**config.mk**
```make
export PLATFORM = asap7
export DESIGN_NAME = uart_tx_engine
export DESIGN_NICKNAME = d
export VERILOG_FILES = /design/src/rtl/uart_tx_engine.sv
export SDC_FILE = /design/constraint.sdc
export NUM_CORES = 1
export LEC_CHECK = 0
export BUFFER_PORTS_ARGS = -buffer_cell BUFx2_ASAP7_75t_R
export CORE_UTILIZATION = 55
export CORNER = WC
export DETAILED_ROUTE_END_ITERATION = 8
export GPL_ROUTABILITY_DRIVEN = 0
export PLACE_DENSITY = 0.77
export SLEW_MARGIN = 10
export SYNTH_ARGS = -nofsm -noshare
export SYNTH_HDL_FRONTEND = slang
export SYNTH_SLANG_ARGS = --single-unit
```
**constraint.sdc**
```tcl
# times in ps, capacitances in fF
create_clock -name CLK -period 765 [get_ports CLK]
set_input_delay 38.25 -clock CLK [delete_from_list [all_inputs] [get_ports CLK]]
set_output_delay 38.25 -clock CLK [all_outputs]
set_load 10 [all_outputs]
```
**src/rtl/uart_tx_engine.sv**
```systemverilog
// UART transmit engine: pops {parity, byte} from the FIFO and sends start, 8 data bits LSB first, stored parity, stop.
// Define UART_TX_TWO_STOP_EN to send two stop bits (12 bit periods per frame instead of 11).
module uart_tx_engine #(
  parameter int CLKS_PER_BIT = 434
) (
  input  logic       CLK,
  input  logic       RST,
  input  logic       TX_EN,
  input  logic       BUF_AVAIL,
  input  logic [7:0] BUF_DATA,
  input  logic       BUF_PARITY,
  output logic       BUF_READ,
  output logic       TX,
  output logic       BUSY,
  output logic       FRAME_DONE
);

  localparam int BW = $clog2(CLKS_PER_BIT);
  localparam logic [BW-1:0] BAUD_MAX = BW'(CLKS_PER_BIT - 1);
`ifdef UART_TX_TWO_STOP_EN
  localparam logic [2:0] STOP_LAST = 3'd1;
`else
  localparam logic [2:0] STOP_LAST = 3'd0;
`endif

  typedef enum logic [2:0] {
    IDLE   = 3'd0,
    READ   = 3'd1,
    WAIT   = 3'd2,
    START  = 3'd3,
    DATA   = 3'd4,
    PARITY = 3'd5,
    STOP   = 3'd6
  } state_t;

  state_t          state, next_state;
  logic [BW-1:0]   baud_cnt;
  logic [2:0]      bit_cnt;
  logic [7:0]      shift;
  logic            par;
  logic            baud_last;
  logic            in_bit;
  logic            tx_next;

  always_comb begin
    next_state = state;
    baud_last  = (baud_cnt == BAUD_MAX);
    in_bit     = (state == START) || (state == DATA) || (state == PARITY) || (state == STOP);
    tx_next    = 1'b1;
    case (state)
      IDLE:   if (TX_EN && BUF_AVAIL) next_state = READ;
      READ:   next_state = WAIT;
      WAIT:   next_state = START;
      START: begin
        tx_next = 1'b0;
        if (baud_last) next_state = DATA;
      end
      DATA: begin
        tx_next = shift[0];
        if (baud_last && bit_cnt == 3'd7) next_state = PARITY;
      end
      PARITY: begin
        tx_next = par;
        if (baud_last) next_state = STOP;
      end
      STOP:   if (baud_last && bit_cnt == STOP_LAST) next_state = IDLE;
      default: next_state = IDLE;
    endcase
  end

  // Outputs are registered from the current state, so the line trails the FSM by one cycle.
  always_ff @(posedge CLK) begin
    if (RST) begin
      state      <= IDLE;
      baud_cnt   <= '0;
      bit_cnt    <= '0;
      shift      <= '0;
      par        <= 1'b0;
      TX         <= 1'b1;
      BUF_READ   <= 1'b0;
      BUSY       <= 1'b0;
      FRAME_DONE <= 1'b0;
    end else begin
      state <= next_state;
      if (next_state != state || !in_bit || baud_last) baud_cnt <= '0;
      else baud_cnt <= baud_cnt + 1'b1;
      if (next_state != state) bit_cnt <= '0;
      else if (baud_last && (state == DATA || state == STOP)) bit_cnt <= bit_cnt + 1'b1;
      if (state == WAIT) begin
        shift <= BUF_DATA;
        par   <= BUF_PARITY;
      end else if (state == DATA && baud_last) begin
        shift <= {1'b0, shift[7:1]};
      end
      TX         <= tx_next;
      BUF_READ   <= (state == READ);
      BUSY       <= (state != IDLE);
      // BUSY still high while the FSM already sits in IDLE marks the cycle right after a stop bit.
      FRAME_DONE <= (state == IDLE) && BUSY;
    end
  end

endmodule

```
**asap7_excerpts/config.mk**
```make
# From asap7/config.mk (excerpt)
# A value set with ?= is a default, which the design's own settings replace.
export DONT_USE_CELLS          = *x1p*_ASAP7* *xp*_ASAP7*
export DONT_USE_CELLS          += SDF* ICG*
export IO_PLACER_H             ?= M4
export IO_PLACER_V             ?= M5
export PLACE_DENSITY ?= 0.60
export MIN_ROUTING_LAYER       ?= M2
export MIN_CLK_ROUTING_LAYER   ?= M4
export MAX_ROUTING_LAYER       ?= M7
```
**asap7_excerpts/tech.lef**
```lef
# From asap7/lef/asap7_tech_1x_201209.lef (excerpt)
LAYER M2
  TYPE ROUTING ;
  DIRECTION HORIZONTAL ;
  WIDTH 0.018 ;
  PITCH 0.045 0.036 ;
END M2
LAYER M3
  TYPE ROUTING ;
  DIRECTION VERTICAL ;
  PITCH 0.036 ;
  WIDTH 0.018 ;
END M3
LAYER M4
  TYPE ROUTING ;
  DIRECTION HORIZONTAL ;
  PITCH 0.048 ;
  WIDTH 0.024 ;
END M4
LAYER M5
  TYPE ROUTING ;
  DIRECTION VERTICAL ;
  PITCH 0.048 ;
  WIDTH 0.024 ;
END M5
LAYER M6
  TYPE ROUTING ;
  DIRECTION HORIZONTAL ;
  PITCH 0.064 ;
  WIDTH 0.032 ;
END M6
LAYER M7
  TYPE ROUTING ;
  DIRECTION VERTICAL ;
  PITCH 0.064 ;
  WIDTH 0.032 ;
  TYPE ROUTING ;
  DIRECTION VERTICAL ;
END M7
# From asap7/lef/asap7sc7p5t_28_R_1x_220121a.lef (excerpt)
SITE asap7sc7p5t
  CLASS CORE ;
  SIZE 0.054 BY 0.270 ;
END asap7sc7p5t
```
**asap7_excerpts/setRC.tcl**
```tcl
# From asap7/setRC.tcl (excerpt)
# kohm/um and fF/um, for estimates until the routed wires are extracted.
set_layer_rc -layer M2 -resistance 4.62311E-02 -capacitance 1.84542E-01
set_layer_rc -layer M3 -resistance 3.63251E-02 -capacitance 1.53955E-01
set_layer_rc -layer M4 -resistance 2.03083E-02 -capacitance 1.89434E-01
set_layer_rc -layer M5 -resistance 1.93005E-02 -capacitance 1.71593E-01
set_layer_rc -layer M6 -resistance 1.18619E-02 -capacitance 1.76146E-01
set_layer_rc -layer M7 -resistance 1.25311E-02 -capacitance 1.47030E-01
set_wire_rc -signal -resistance 3.23151E-02 -capacitance 1.73323E-01
set_wire_rc -clock -resistance 5.13971E-02 -capacitance 1.44549E-01
```
**asap7_excerpts/cells.lib**
```liberty
/* An excerpt, not the whole library; the values are those that the flow read. It holds, for a
   selection of cell families, the type with the most instances after synthesis (run 1). It also
   covers part of the worst setup path after layout (run 1). Some of that path's arcs have their
   delay table, with only the index points near the path's slews and loads. Of an arc's conditions,
   only those that set its delay on the path are kept. All files have the units and conditions of
   the first. Everything else is left out. */
/* asap7/lib/NLDM/asap7sc7p5t_AO_RVT_SS_nldm_211120.lib.gz */
library (asap7sc7p5t_AO_RVT_SS_nldm_211120) {
  delay_model : table_lookup;
  capacitive_load_unit (1,ff);
  leakage_power_unit : "1pW";
  time_unit : "1ps";
  voltage_unit : "1V";
  input_threshold_pct_fall : 50;
  input_threshold_pct_rise : 50;
  nom_temperature : 100;
  nom_voltage : 0.63;
  output_threshold_pct_fall : 50;
  output_threshold_pct_rise : 50;
  slew_lower_threshold_pct_fall : 10;
  slew_lower_threshold_pct_rise : 10;
  slew_upper_threshold_pct_fall : 90;
  slew_upper_threshold_pct_rise : 90;
  operating_conditions (PVT_0P63V_100C) {
    process : 1;
    temperature : 100;
    voltage : 0.63;
  }
  lu_table_template (delay_template_7x7_x1) {
    variable_1 : input_net_transition;
    variable_2 : total_output_net_capacitance;
  }
  cell (AO21x1_ASAP7_75t_R) {
    area : 0.08748;
    leakage_power () {
      value : 1595.57;
    }
    pin (Y) {
      direction : output;
      function : "(A1 * A2) + (B)";
    }
    pin (A1) {
      direction : input;
      capacitance : 0.514506;
    }
    pin (A2) {
      direction : input;
      capacitance : 0.528252;
    }
    pin (B) {
      direction : input;
      capacitance : 0.529141;
    }
  }
  cell (AOI21x1_ASAP7_75t_R) {
    area : 0.11664;
    pin (Y) {
      direction : output;
      function : "(!A1 * !B) + (!A2 * !B)";
      timing () {
        related_pin : "A2";
        timing_sense : negative_unate;
        timing_type : combinational;
        cell_rise (delay_template_7x7_x1) {
          index_1 ("20, 40");
          index_2 ("0.36, 0.72, 1.44");
          values ( \
            "16.424, 18.8221, 23.4439", \
            "19.9613, 22.8421, 28.1972" \
          );
        }
      }
    }
    pin (A1) {
      direction : input;
      capacitance : 1.02945;
    }
    pin (A2) {
      direction : input;
      capacitance : 0.885352;
    }
    pin (B) {
      direction : input;
      capacitance : 1.06635;
    }
  }
}
/* asap7/lib/NLDM/asap7sc7p5t_INVBUF_RVT_SS_nldm_220122.lib.gz */
library (asap7sc7p5t_INVBUF_RVT_SS_nldm_211120) {
  lu_table_template (delay_template_7x7_x1) {
    variable_1 : input_net_transition;
    variable_2 : total_output_net_capacitance;
  }
  cell (BUFx2_ASAP7_75t_R) {
    area : 0.0729;
    pin (Y) {
      direction : output;
      function : "A";
      timing () {
        related_pin : "A";
        timing_sense : positive_unate;
        timing_type : combinational;
        cell_rise (delay_template_7x7_x1) {
          index_1 ("20, 40");
          index_2 ("1.44, 2.88, 5.76");
          values ( \
            "29.897, 35.1704, 44.8399", \
            "36.702, 41.9959, 51.6744" \
          );
        }
      }
    }
    pin (A) {
      direction : input;
      capacitance : 0.5065;
    }
  }
  cell (INVx1_ASAP7_75t_R) {
    area : 0.04374;
    pin (Y) {
      direction : output;
      function : "!A";
      timing () {
        related_pin : "A";
        timing_sense : negative_unate;
        timing_type : combinational;
        cell_fall (delay_template_7x7_x1) {
          index_1 ("160, 320");
          index_2 ("2.88, 5.76");
          values ( \
            "60.0924, 84.6722", \
            "82.2933, 116.631" \
          );
        }
      }
    }
    pin (A) {
      direction : input;
      capacitance : 0.578766;
    }
  }
}
/* asap7/lib/NLDM/asap7sc7p5t_OA_RVT_SS_nldm_211120.lib.gz */
library (asap7sc7p5t_OA_RVT_SS_nldm_211120) {
  lu_table_template (delay_template_7x7_x1) {
    variable_1 : input_net_transition;
    variable_2 : total_output_net_capacitance;
  }
  cell (OA21x2_ASAP7_75t_R) {
    area : 0.10206;
    pin (Y) {
      direction : output;
      function : "(A1 * B) + (A2 * B)";
      timing () {
        related_pin : "B";
        timing_sense : positive_unate;
        timing_type : combinational;
        when : "(A1 * !A2)";
        cell_fall (delay_template_7x7_x1) {
          index_1 ("40, 80");
          index_2 ("5.76, 11.52");
          values ( \
            "49.6834, 63.9772", \
            "60.3197, 74.8555" \
          );
        }
      }
    }
    pin (A1) {
      direction : input;
      capacitance : 0.513005;
    }
    pin (A2) {
      direction : input;
      capacitance : 0.542924;
    }
    pin (B) {
      direction : input;
      capacitance : 0.531608;
    }
  }
}
/* asap7/lib/NLDM/asap7sc7p5t_SEQ_RVT_SS_nldm_220123.lib */
library (asap7sc7p5t_SEQ_RVT_SS_nldm_220123) {
  lu_table_template (delay_template_7x7) {
    variable_1 : input_net_transition;
    variable_2 : total_output_net_capacitance;
  }
  cell (DFFHQNx1_ASAP7_75t_R) {
    area : 0.2916;
    leakage_power () {
      value : 3148.24;
    }
    pin (QN) {
      direction : output;
      function : "IQN";
      timing () {
        related_pin : "CLK";
        timing_sense : non_unate;
        timing_type : rising_edge;
        cell_rise (delay_template_7x7) {
          index_1 ("40, 80");
          index_2 ("5.76, 11.52");
          values ( \
            "122.435, 160.434", \
            "132.8, 170.79" \
          );
        }
      }
    }
    pin (CLK) {
      direction : input;
      capacitance : 0.446638;
    }
    pin (D) {
      direction : input;
      capacitance : 0.524726;
    }
    ff (IQN,IQNN) {
      clocked_on : "CLK";
      next_state : "!D";
    }
  }
}
/* asap7/lib/NLDM/asap7sc7p5t_SIMPLE_RVT_SS_nldm_211120.lib.gz */
library (asap7sc7p5t_SIMPLE_RVT_SS_nldm_211120) {
  lu_table_template (delay_template_7x7_x1) {
    variable_1 : input_net_transition;
    variable_2 : total_output_net_capacitance;
  }
  cell (NAND2x1_ASAP7_75t_R) {
    area : 0.08748;
    leakage_power () {
      value : 1019.9;
    }
    pin (Y) {
      direction : output;
      function : "(!A) + (!B)";
    }
    pin (A) {
      direction : input;
      capacitance : 0.924899;
    }
    pin (B) {
      direction : input;
      capacitance : 0.924444;
    }
  }
  cell (OR3x1_ASAP7_75t_R) {
    area : 0.08748;
    leakage_power () {
      value : 1201.74;
    }
    pin (Y) {
      direction : output;
      function : "(A) + (B) + (C)";
      timing () {
        related_pin : "C";
        timing_sense : positive_unate;
        timing_type : combinational;
        cell_fall (delay_template_7x7_x1) {
          index_1 ("40, 80, 160, 320");
          index_2 ("0.72, 1.44, 2.88, 5.76");
          values ( \
            "49.9615, 55.4759, 64.4735, 79.9924", \
            "55.8616, 61.5917, 70.8082, 86.4769", \
            "63.9555, 70.0792, 79.7669, 95.8531", \
            "75.9836, 82.5547, 92.858, 109.67" \
          );
        }
      }
    }
    pin (A) {
      direction : input;
      capacitance : 0.549179;
    }
    pin (B) {
      direction : input;
      capacitance : 0.510903;
    }
    pin (C) {
      direction : input;
      capacitance : 0.511424;
    }
  }
}
```
# == After elaboration in Yosys (flattened, before gate mapping) ==
# Cells that the tools add are included.
# op_classes
n_addsub,2
n_mul,0
div_mod_pow,0
n_lt_le_gt_ge,0
n_eq_ne,9
n_shift,0
muxes,9
bitwise,0
reduce_logical,19
# ops
operator,n
$pmux 3 s7,1
$mux 8,2
$mux 3,5
$eq 3x3->1 const B,4
$add 9x1->9 const B,1
$eq 9x9->1 const B,1
$eq 3x2->1 const B,2
$logic_and 1x1->1,6
$logic_not 3->1,2
$logic_or 1x1->1,6
$reduce_or 2->1,2
$add 3x1->3 const B,1
$eq 3x1->1 const B,1
$ne 3x3->1,1
$pmux 1 s3,1
$reduce_bool 3->1,1
$reduce_bool 2->1,1
$logic_not 1->1,1
# word_totals
register_bits,28
latch_bits,0
ram_bits,0
mem_bits_ro,0
inputBits,13
elab_cells,48
memories,0

# == Longest topological paths before layout ==
# Gate-level depths: netlist (run 1).
# depth
ltp_word,8
ltp_mapped,8
ltp_nobuf,5

# == Worst setup path before layout (run 1) ==
# OpenSTA, ideal clock, no wires.
# synth_path
path_type,register to register
from,register baud_cnt[1]
to,register shift[6]
setup_ps,27.3
arrival_ps,395.5
required_ps,737.7
slack_ps,342.2
stages_incl_launch_ff,9
path_buffers,3
period_less_slack_ps,422.8
path_cell_list,DFFHQNx1 NAND3x1 OR5x1 BUFx3 OA21x2 BUFx6f NAND2x1 OA211x2 BUFx3
# synth_via
elab_chain_len,3
# synth_rtl
element,line_no,rtl
start: declaration,37,logic [BW-1:0] baud_cnt;
start signal: assignment,86,else baud_cnt <= baud_cnt + 1'b1;
$eq 9x9->1,47,baud_last = (baud_cnt == BAUD_MAX);
$logic_and 1x1->1,92,end else if (state == DATA && baud_last) begin
$reduce_bool 2->1 (no source line),--,
end signal: assignment,93,"shift <= {1'b0, shift[7:1]};"
end: declaration,39,logic [7:0] shift;
# Every way passes these cells.
# A chain may end at the register's enable or synchronous reset.

# == Final worst setup path (run 1) ==
# layout_path
from,register state[2]
to,register shift[4]
# layout_via
elab_chain_len,3
elab_cells_between_ends,5
classes_between,eq/ne: 2; mux: 1; reduce/logical: 2
# layout_rtl
element,line_no,rtl
start: declaration,36,"state_t state, next_state;"
start signal: assignment,84,state <= next_state;
$eq 3x3->1,92,
$logic_and 1x1->1,92,
$reduce_bool 2->1 (no source line),--,
# Parallel ways exist; a longest one is shown, timed or not.

# == The excerpt's cells in the synthesized netlist (run 1) ==
# synth_cell_usage
lib_cell,n,area_um2
DFFHQNx1,28,8.165
NAND2x1,16,1.400
OR3x1,15,1.312
AO21x1,12,1.050
INVx1,11,0.481
BUFx2,9,0.656
AOI21x1,5,0.583
OA21x2,3,0.306
types not in the excerpt (19),70,7.800
total,169,21.753

# == Slew, load and delay along the final worst setup path (run 1) ==
# Extracted parasitics: loads include the wires, and delays are computed at the effective capacitance, not at the whole load.
# layout_path_start
path_type,register to register
launch_clock_arrival_ps,77.1
# layout_path_arcs
lib_cell,arc,edge_in_out,input_wire_delay_ps,in_slew_ps,load_fF,arc_delay_ps,out_arrival_ps
DFFHQNx1,CLK -> QN,rise -> rise,0.0,74.0,11.22,166.8,243.9
INVx1,A -> Y,rise -> fall,0.7,178.5,5.04,81.6,326.2
OR3x1,C -> Y,fall -> fall,0.5,96.5,4.47,81.1,407.8
OA21x2,B -> Y,fall -> fall,0.2,60.2,6.23,55.6,463.6
OR3x1,C -> Y,fall -> fall,1.3,44.1,0.97,52.5,517.4
AOI21x1,A2 -> Y,fall -> rise,0.1,23.9,0.61,18.8,536.3
BUFx2,A -> Y,rise -> rise,0.1,29.0,0.64,30.0,566.4
# layout_path_end
arrival_ps,566.5
required_ps,831.6
slack_ps,265.2

==> metrics.yaml, run 1 <==
status:
  status: "finished clean"
synthesis:
  synthArstFlopShare_pct: 0
  syn-cell-area_um2: 21.8
  yosysMostFrequentCell: "DFFHQNx1"
  syn_inst: 169
  synth_area_leaders: "DFFHQNx1 38%, NAND2x1 6.4%, OR3x1 6.0%"
  synth_ff_type: "DFFHQNx1"
  avgSynthCellArea_um2: 0.129
  syn_nets: 182
  ys_seq_elements: 28
  seq_area_frac_synth_pct: 37.5
  yosysTopAreaCell: "DFFHQNx1"
  yosys-top-cells-count: "28 x DFFHQNx1, 16 x NAND2x1, 15 x OR3x1"
  synth_top_area_share_pct: 37.5
  yosysWarnings: 1
  yosys.cell_types.count: 27
clocking:
  htreeDepth: 1
  cts_resized: 0
  cts_setup_buffers: 0
  clock_latency_ps: 77
  clockRootBuffer: "BUFx2"
  cts_inserted_buffers: 3
  cts_tree: "built"
  path_clk_slew_ps: 74
  max-clock-path-buffers: 2
  numClockSinks: 28
min_path:
  min_path_type: "input pin to flip-flop"
timing:
  maxSlewViolCount: 0
  clock.fmax_mhz: 2000
  maxSlewHeadroom_pct: 43.4
  rsz0062_at_grt: "no"
  finalCritPeriodShare_pct: 65.3
  setup_viol: 0
  worst_pin_slew_ps: 181
  worst_clock_skew_ps: 9.84
  final-hold-violation-count: 0
  setup_slack_ps: 265
  timing.setup.tns_ps: 0
  period_minus_slack_ps: 500
power_and_ir_drop:
  p_per_area_nw_per_um2: 2600
  vdd_ir_drop_max_v: 0.000827
  p_leak_uw: 0.290
final_layout:
  nets: 197
  diodes: 0
  postLayoutCellArea_um2: 23.9
  final_layout_size_suffix_gt1_share_pct: 31.1
  num-fill-cells: 197
  syn_to_final_growth_pct: 9.92
critical_path:
  reg2reg_depth: 6
  reg2reg_to: "shift[4]"
  cp_max_fo: 16
  startpoint: "state[2]"
  crit_path_end_kind: "flip-flop"
  critPathArrivalTime_ps: 566
  rrSetupSlack_ps: 265
  critical_path_required_ps: 832
  regToRegStartpoint: "state[2]"
  cp-endpoint: "shift[4]"
  worstSetupPathType: "flip-flop to flip-flop"
  startpoint_type: "flip-flop"
placement:
  port-buffer-count: 16
  dpl_cell_area_um2: 23.0
  hpwl_um: 242
  pre_cts_ws_ps: 301
die:
  core_area_um2: 36.9
  start_util_pct: 59.0
  dieHeight_um: 8.29
  ioPinCount: 17
  die_w_um: 8.29
  num_rows: 22
  die_area_um2: 68.7
routing:
  drt_first_pass_iters: 3
  route.vias.total: 1464
  drc: 0
  drt_iter0_drc: 28
  ant_nets: 0
  wl_per_cell_um: 1.43
  wirelength_um: 324
  vias_per_cell: 6.45
job:
  cap_violations: 0
global_routing:
  track_usage_pct: 6.37
  grt_pass1_wl_um: 574
  grt_pass1_vias: 1370
  gr-total-overflow: 0
  grt_max_degree: 17
routing by layer:
layer | vias up | wire [µm] | GRT usage (%)
M1 | 613 | - | -
M2 | 775 | 141 | 15.1
M3 | 67 | 148 | 12.1
M4 | 9 | 25 | 1.58
M5 | 0 | 9 | 2.36
M6 | 0 | 0 | 0
M7 | - | 0 | 0
worst min path at each step:
| stage | from | end | slack, ps | depth (start not counted) |
|---|---|---|---|---|
| floorplan | BUF_DATA[2] | shift[2] | 48 | 2 |
| global placement | BUF_DATA[0] | shift[0] | 78 | 3 |
| detailed placement | BUF_DATA[2] | shift[2] | 78 | 3 |
| CTS | RST | state[0] | 4 | 3 |
| global route | RST | state[0] | 3 | 3 |
| finish | RST | state[2] | 6 | 3 |
layout by cell type, fill, tap and decap left out, drive strengths merged, types with 6 or more instances in the layout:
master and n:
BUF 28, AND3 8, AO21 12, OR3 15, NAND2 16, OR2 7, DFFHQN 28, AND2 7
INV 12, NOR2 6
critical path: stages (launching register included):
cell and delay (ps):
DFFHQNx1 167, INVx1 82, OR3x1 81, OA21x2 56, OR3x1 52, AOI21x1 19, BUFx2 30
final cells by class:
type | count | area [µm²] | area share, %
Multi-Input combinational cell | 115 | 11.8 | 49.5
Inverter | 12 | 0.554 | 2.32
Tap cell | 44 | 1.28 | 5.37
Clock buffer | 4 | 0.335 | 1.40
Timing Repair Buffer | 24 | 1.75 | 7.32
Sequential cell | 28 | 8.16 | 34.1
registers in the layout, summed over array words and instances (netlist names):
signal / count
baud_cnt: 9
shift: 8
bit_cnt: 3
state: 3
BUF_READ: 1
BUSY: 1
FRAME_DONE: 1
TX: 1
par: 1
cells by family (layout without fill, tap and decap cells):
kind of cell | Yosys count | in the layout | share of synthesized area (%)
flops | 28 | 28 | 37.5
simple gates | 77 | 77 | 33.4
buf+inv | 26 | 40 | 8.11
compound gates | 32 | 32 | 16.5
xor+xnor | 6 | 6 | 4.42
power breakdown:
part | internal (µW) | switching, µW | leakage (µW)
logic | 4.49 | 5.17 | 0.212
registers | 35.9 | 1.36 | 0.0727
clock network | 5.04 | 9.84 | 0.00471
per-stage QoR:
stage	hold WS, ps	total power, µW	utilization [%]	instances
global placement	77.8	47.9	62.3	215
global route	3.05	63.9	64.8	227
CTS	4.45	62.3	64.8	227
detailed placement	77.9	48.0	62.3	215
finish	5.93	62.1	64.8	227
floorplan	48.5	47.5	-	169
repair_timing:
item                                    4_1_cts  5_1_grt
endpoints found under the setup margin        0        0
hold buffers                                  8        0
endpoints found under the hold margin         8        0
No activity file was read; power rests on OpenSTA's default activity.
==> run 2: changes to the inputs <==
--- a/config.mk
+++ b/config.mk
@@ -6,7 +6,7 @@
 export NUM_CORES = 1
 export LEC_CHECK = 0
 export BUFFER_PORTS_ARGS = -buffer_cell BUFx2_ASAP7_75t_R
-export CORE_UTILIZATION = 55
+export CORE_UTILIZATION = 53
 export CORNER = WC
 export DETAILED_ROUTE_END_ITERATION = 8
 export GPL_ROUTABILITY_DRIVEN = 0
==> constraint.sdc (replaced) <==
# times in ps, capacitances in fF
create_clock -name CLK -period 430 [get_ports CLK]
set_input_delay 21.5 -clock CLK [delete_from_list [all_inputs] [get_ports CLK]]
set_output_delay 21.5 -clock CLK [all_outputs]
set_load 10 [all_outputs]
==> run 2 against run 1 <==
  * Die area up 2.8%
  * Sequential power rose by 75%
  * Sequential cell count did not move
  * Setup slack got worse by 240 ps
  * Global-route usage grew 0.78 points
  * Final cell count rose by 11%
  * Non-clock buffer count grew 22
  * Total power grew 81%
  * Clock power is 80% higher
  * Cell area is 7.0% higher
  * Count of clock-buffer cells in the layout unchanged
  * Largest cell class unchanged
  * Largest power group unchanged
==> metrics.yaml, run 2 (synthesis results as in run 1) <==
status:
  status: "finished clean"
die:
  dieHeight_um: 8.41
  die_area_um2: 70.7
  core_area_um2: 39.6
  num_rows: 23
  die_w_um: 8.41
  start_util_pct: 55.0
  ioPinCount: 17
clocking:
  path_clk_slew_ps: 73
  cts_resized: 0
  max-clock-path-buffers: 2
  cts_inserted_buffers: 3
  htreeDepth: 1
  clock_latency_ps: 77
  cts_tree: "built"
  numClockSinks: 28
  clockRootBuffer: "BUFx2"
min_path:
  min_path_type: "input pin to flip-flop"
critical_path:
  critPathMaxStageDelay_ps: 117
  crit_path_end_kind: "flip-flop"
  crit_chain: "NAND3x1 > OR5x1 > OA21x2 > OR3x1 > AOI21x1"
  worstSetupPathType: "flip-flop to flip-flop"
  crit_buf_inv: 0
  critical_path_required_ps: 487
  startpoint_type: "flip-flop"
  critPathArrivalTime_ps: 466
  cp_top_family: "simple AND/OR/NAND/NOR gates"
  crit_path_top_delay_cell: "DFFHQNx1"
  cp_max_fo: 8
routing:
  drc: 0
  wl_per_cell_um: 1.50
  route.vias.total: 1599
  drt_first_pass_iters: 2
  ant_nets: 0
  wirelength_um: 376
  vias_per_cell: 6.37
  drt_iter0_drc: 28
power_and_ir_drop:
  vdd_ir_drop_max_v: 0.00174
  switching_share_pct: 26.8
  p_comb_share_pct: 18.2
  p_leak_uw: 0.318
  switchingPower_uw: 30.1
  intPower_uw: 82.0
  pwr-share-clk_pct: 23.8
  power.total_uw: 112
  power_frac_seq_pct: 58.0
  p_per_area_nw_per_um2: 4400
timing:
  worst_pin_slew_ps: 95.8
  finalCritPeriodShare_pct: 95.1
  period_minus_slack_ps: 409
  final-hold-violation-count: 0
  maxSlewHeadroom_pct: 70.1
  clock.fmax_mhz: 2440
  maxSlewViolCount: 0
  timing.setup.tns_ps: 0
  setup_viol: 0
  worst_clock_skew_ps: 8.02
  rsz0062_at_grt: "no"
global_routing:
  grt_max_degree: 16
  grt_pass1_wl_um: 654
  grt_pass1_vias: 1641
  gr-total-overflow: 0
  track_usage_pct: 7.15
placement:
  port-buffer-count: 16
  hpwl_um: 278
final_layout:
  diodes: 0
  top_regs: "baud_cnt (9), shift (8)"
  final_layout_size_suffix_gt1_share_pct: 38.5
  num-fill-cells: 192
  final_common_cell: "BUFx2"
  syn_to_final_growth_pct: 17.6
  nets: 219
  regMostFlops: "baud_cnt"
  layout_common_cells: "48 x BUFx2, 28 x DFFHQNx1, 16 x NAND2x1"
  largest_reg_flops: 9
job:
  cap_violations: 0
run 2: cell count changes in the layout (fill, tap and decap cells not counted), sizes merged:
cell / delta
BUF: +22
run 2: through the flow:
| stage | hold WS [ps] | setup WS (ps) | utilization (%) | cells | instance area [µm²] |
|---|---|---|---|---|---|
| 2_1_floorplan | 31.7 | 7.22 | - | 169 | 21.8 |
| 3_3_place_gp | 59.8 | 29.2 | 61.1 | 232 | 24.2 |
| 3_5_place_dp | 60.9 | 24.6 | 61.1 | 232 | 24.2 |
| 4_1_cts | 8.23 | 12.2 | 64.5 | 250 | 25.5 |
| 5_1_grt | 6.65 | 6.73 | 64.7 | 251 | 25.6 |
| 6_report | 9.69 | 21.0 | 64.7 | 251 | 25.6 |
run 2: final cells by class:
cell class,count,area (µm²),area share [%]
multi-input combinational,115,11.8,46.2
tap,46,1.34,5.24
sequential,28,8.16,31.9
clock buffer,4,0.335,1.31
inverter,12,0.554,2.17
timing repair buffer,46,3.37,13.2
run 2: power by group through the flow:
stage	clock (µW)	sequential, µW	combinational, µW
2_1_floorplan	0	67.3	17.0
3_3_place_gp	0	67.8	18.4
3_5_place_dp	0	67.8	18.6
4_1_cts	27.4	65.3	20.3
5_1_grt	28.7	65.5	21.2
6_report	26.8	65.3	20.4
run 2: path summary, 6_finish.rpt:
| path | to | depth (start not counted) | start | slack, ps |
|---|---|---|---|---|
| setup reg to reg | shift[0] | 5 | baud_cnt[3] | 21 |
| setup / recovery | shift[0] | 5 | baud_cnt[3] | 21 |
| hold reg to reg | shift[4] | 2 | shift[5] | 96 |
| hold / removal | shift[6] | 3 | BUF_DATA[6] | 10 |
run 2: worst min-delay path, stage by stage:
cell,delay [ps]
BUFx2,23
AO21x1,29
OA211x2,46
run 2: layer usage:
layer  vias up  wire length, µm  track usage, %
M1         657                -               -
M2         842              142            14.6
M3          87              188            15.4
M4          13               32            2.10
M5           0               12            2.46
M6           0                0               0
M7           -                0               0
run 2: what timing repair did:
item	4_1_cts	5_1_grt
endpoints found under the hold margin	9	0
setup buffers	0	1
endpoints found under the setup margin	0	3
hold buffers	14	0
==> run 3: changes to the inputs <==
--- a/config.mk
+++ b/config.mk
@@ -5,6 +5,7 @@
 export SDC_FILE = /design/constraint.sdc
 export NUM_CORES = 1
 export LEC_CHECK = 0
+export ABC_AREA = 1
 export BUFFER_PORTS_ARGS = -buffer_cell BUFx2_ASAP7_75t_R
 export CORE_UTILIZATION = 53
 export CORNER = WC
==> run 3 against run 2 <==
  * Final cell count up 0.40%
  * Sequential power up 3.7%
  * Via count down 10%
  * Count of clock-buffer cells in the layout unchanged
  * Largest power group unchanged
  * Core utilization down 3.8 points
  * Sequential cell count unchanged
  * Area after synthesis up 12%
  * Synthesized cell count up 10%
==> metrics.yaml, run 3 <==
critical_path:
  critical_path_required_ps: 488
  reg2reg_depth: 6
  rrSetupSlack_ps: 14
  reg2reg_to: "baud_cnt[3]"
  crit_buf_inv: 2
  crit_path_end_kind: "flip-flop"
  critPathArrivalTime_ps: 473
  regToRegStartpoint: "state[1]"
  cp_max_fo: 7
  worstSetupPathType: "flip-flop to flip-flop"
  critPathMaxStageDelay_ps: 139
  cp_top_family: "simple AND/OR/NAND/NOR gates"
  crit_chain: "INVx6 > AND3x1 > NOR3x1 > OR3x1 > INVx3 > AND3x4"
  startpoint_type: "flip-flop"
  crit_path_top_delay_cell: "DFFHQNx2"
final_layout:
  regMostFlops: "baud_cnt"
  largest_reg_flops: 9
  final_common_cell: "BUFx2"
  layout_common_cells: "28 x BUFx2, 27 x DFFHQNx1, 26 x NAND2x1"
  top_regs: "baud_cnt (9), shift (8)"
  syn_to_final_growth_pct: 9.15
  nets: 218
  num-fill-cells: 227
  final_cells: 252
  final_layout_size_suffix_gt1_share_pct: 41.2
  diodes: 0
synthesis:
  synthArstFlopShare_pct: 0
  synth_compound_area_share_pct: 15.8
  synth_top_area_share_pct: 33.5
  yosysWarnings: 1
  yosysTopAreaCell: "DFFHQNx1"
  synth_comb_area_leader: "simple AND/OR/NAND/NOR gates"
  seq_area_frac_synth_pct: 33.5
  syn-cell-area_um2: 24.4
  yosys.cell_types.count: 34
  yosysMostFrequentCell: "DFFHQNx1"
  syn_inst: 186
  synth_ff_type: "DFFHQNx1"
  ys_seq_elements: 28
  syn_nets: 199
  synthAdderAreaFrac_pct: 0
  yosys-top-cells-count: "28 x DFFHQNx1, 26 x NAND2x1, 24 x INVx1"
  avgSynthCellArea_um2: 0.131
  yosys.area_share.simple_pct: 36.7
  synth_area_leaders: "DFFHQNx1 33%, NAND2x1 9.3%, NOR2x1 6.1%"
  synth_xor_area_share_pct: 1.97
timing:
  rsz0062_at_grt: "no"
  clock.fmax_mhz: 2400
  worst_pin_slew_ps: 110
  maxSlewHeadroom_pct: 65.5
  timing.setup.tns_ps: 0
  setup_slack_ps: 14.1
  setup_viol: 0
  finalCritPeriodShare_pct: 96.7
  worst_clock_skew_ps: 8.94
  final-hold-violation-count: 0
  maxSlewViolCount: 0
  period_minus_slack_ps: 416
  timing.hold.ws_ps: 13.3
clocking:
  numClockSinks: 28
  htreeDepth: 1
  cts_tree: "built"
  clock_latency_ps: 78
  cts_inserted_buffers: 3
  max-clock-path-buffers: 2
  clockRootBuffer: "BUFx2"
  path_clk_slew_ps: 74
die:
  die_w_um: 8.78
  ioPinCount: 17
  num_rows: 24
  die_area_um2: 77.1
  core_area_um2: 43.7
  dieHeight_um: 8.78
  start_util_pct: 55.7
power_and_ir_drop:
  p_per_area_nw_per_um2: 4490
  intPower_uw: 85.3
  vdd_ir_drop_max_v: 0.00108
  power_frac_seq_pct: 56.7
  pwr-share-clk_pct: 22.3
  switchingPower_uw: 33.8
  p_leak_uw: 0.334
  switching_share_pct: 28.3
  p_comb_share_pct: 21.0
placement:
  pre_cts_ws_ps: 16.2
  place_inst: 242
  hpwl_um: 263
  port-buffer-count: 16
routing:
  wl_per_cell_um: 1.31
  vias_per_cell: 5.70
  route.vias.total: 1437
  drt_first_pass_iters: 2
  drt-m2-wl_um: 122
  ant_nets: 0
  wirelength_um: 331
  m3_wirelength_um: 176
  drt_iter0_drc: 35
  wl_m4_um: 20
  drc: 0
status:
  status: "finished clean"
job:
  cap_violations: 0
min_path:
  worstHoldStart: "RST"
  holdPathStages: 4
  whs_endpoint: "state[2]"
  min_path_type: "input pin to flip-flop"
global_routing:
  track_usage_pct: 5.69
  gr-total-overflow: 0
  grt_max_degree: 17
  grt_pass1_wl_um: 570
  grt_pass1_vias: 1481
-- run 3: changes by cell type after synthesis, sizes merged, moves of 4 or more --
cell	delta
OR2	-6
AND4	-5
AND5	-4
OR3	-11
INV	+19
AOI21	-4
NOR2	+12
NAND2	+14
OA211	+4
AO21	-8
OA21	+10
AND3	+5
-- run 3: final cells by class --
cell class / instances / area, µm² / area share [%]
timing repair buffer: 25 / 1.82 / 6.85
clock buffer: 4 / 0.335 / 1.26
multi-input combinational: 116 / 13.3 / 49.9
sequential: 28 / 8.18 / 30.7
tap: 48 / 1.40 / 5.26
inverter: 31 / 1.59 / 5.97
-- run 3: worst max path at each step --
stage | start | to | slack, ps | cells after the start
after floorplan | baud_cnt[3] | baud_cnt[6] | 36 | 7
after global placement | baud_cnt[0] | baud_cnt[4] | 27 | 8
after detailed placement | baud_cnt[0] | baud_cnt[3] | 16 | 8
after CTS | baud_cnt[0] | baud_cnt[3] | 9 | 8
after global routing | baud_cnt[0] | baud_cnt[3] | 0.7 | 8
final | state[1] | baud_cnt[3] | 14 | 6
-- run 3: cells by family after synthesis --
group	count (synthesis)
flops	28
simple gates	79
xor+xnor	3
compound gates	34
buf+inv	42
-- run 3: per-layer routing --
metal	track usage [%]	part of all wire, %
M2	11.0	37
M3	12.7	53
M4	1.72	6.0
M5	1.96	3.9
M6	0	0
M7	0	0
-- run 3: repair_timing --
item	CTS	global route
gates resized for setup	0	1
hold buffers	4	0
endpoints found under the setup margin	0	6
setup buffers	0	2
hold endpoints to repair	5	0
-- run 3: power by group through the flow --
stage          logic, µW  clock network (µW)  registers [µW]
3_5_place_dp        24.6                   0            70.2
2_1_floorplan       25.7                   0            69.9
4_1_cts             25.2                26.7            67.6
3_3_place_gp        24.3                   0            70.1
5_1_grt             26.3                28.2            68.0
6_report            25.0                26.7            67.7
-- run 3: worst register-to-register path, stage delays in order (launching register included) --
cell	delay, ps
DFFHQNx2	139
INVx6	31
AND3x1	56
NOR3x1	28
OR3x1	64
INVx3	35
AND3x4	44
-- run 3: metrics by stage --
stage | power [µW] | instance area [µm²] | util (%)
3_5_place_dp | 94.8 | 25.8 | 59.0
6_report | 119 | 26.6 | 60.8
2_1_floorplan | 95.6 | 24.4 | -
4_1_cts | 119 | 26.4 | 60.5
3_3_place_gp | 94.4 | 25.8 | 59.0
5_1_grt | 123 | 26.6 | 60.8
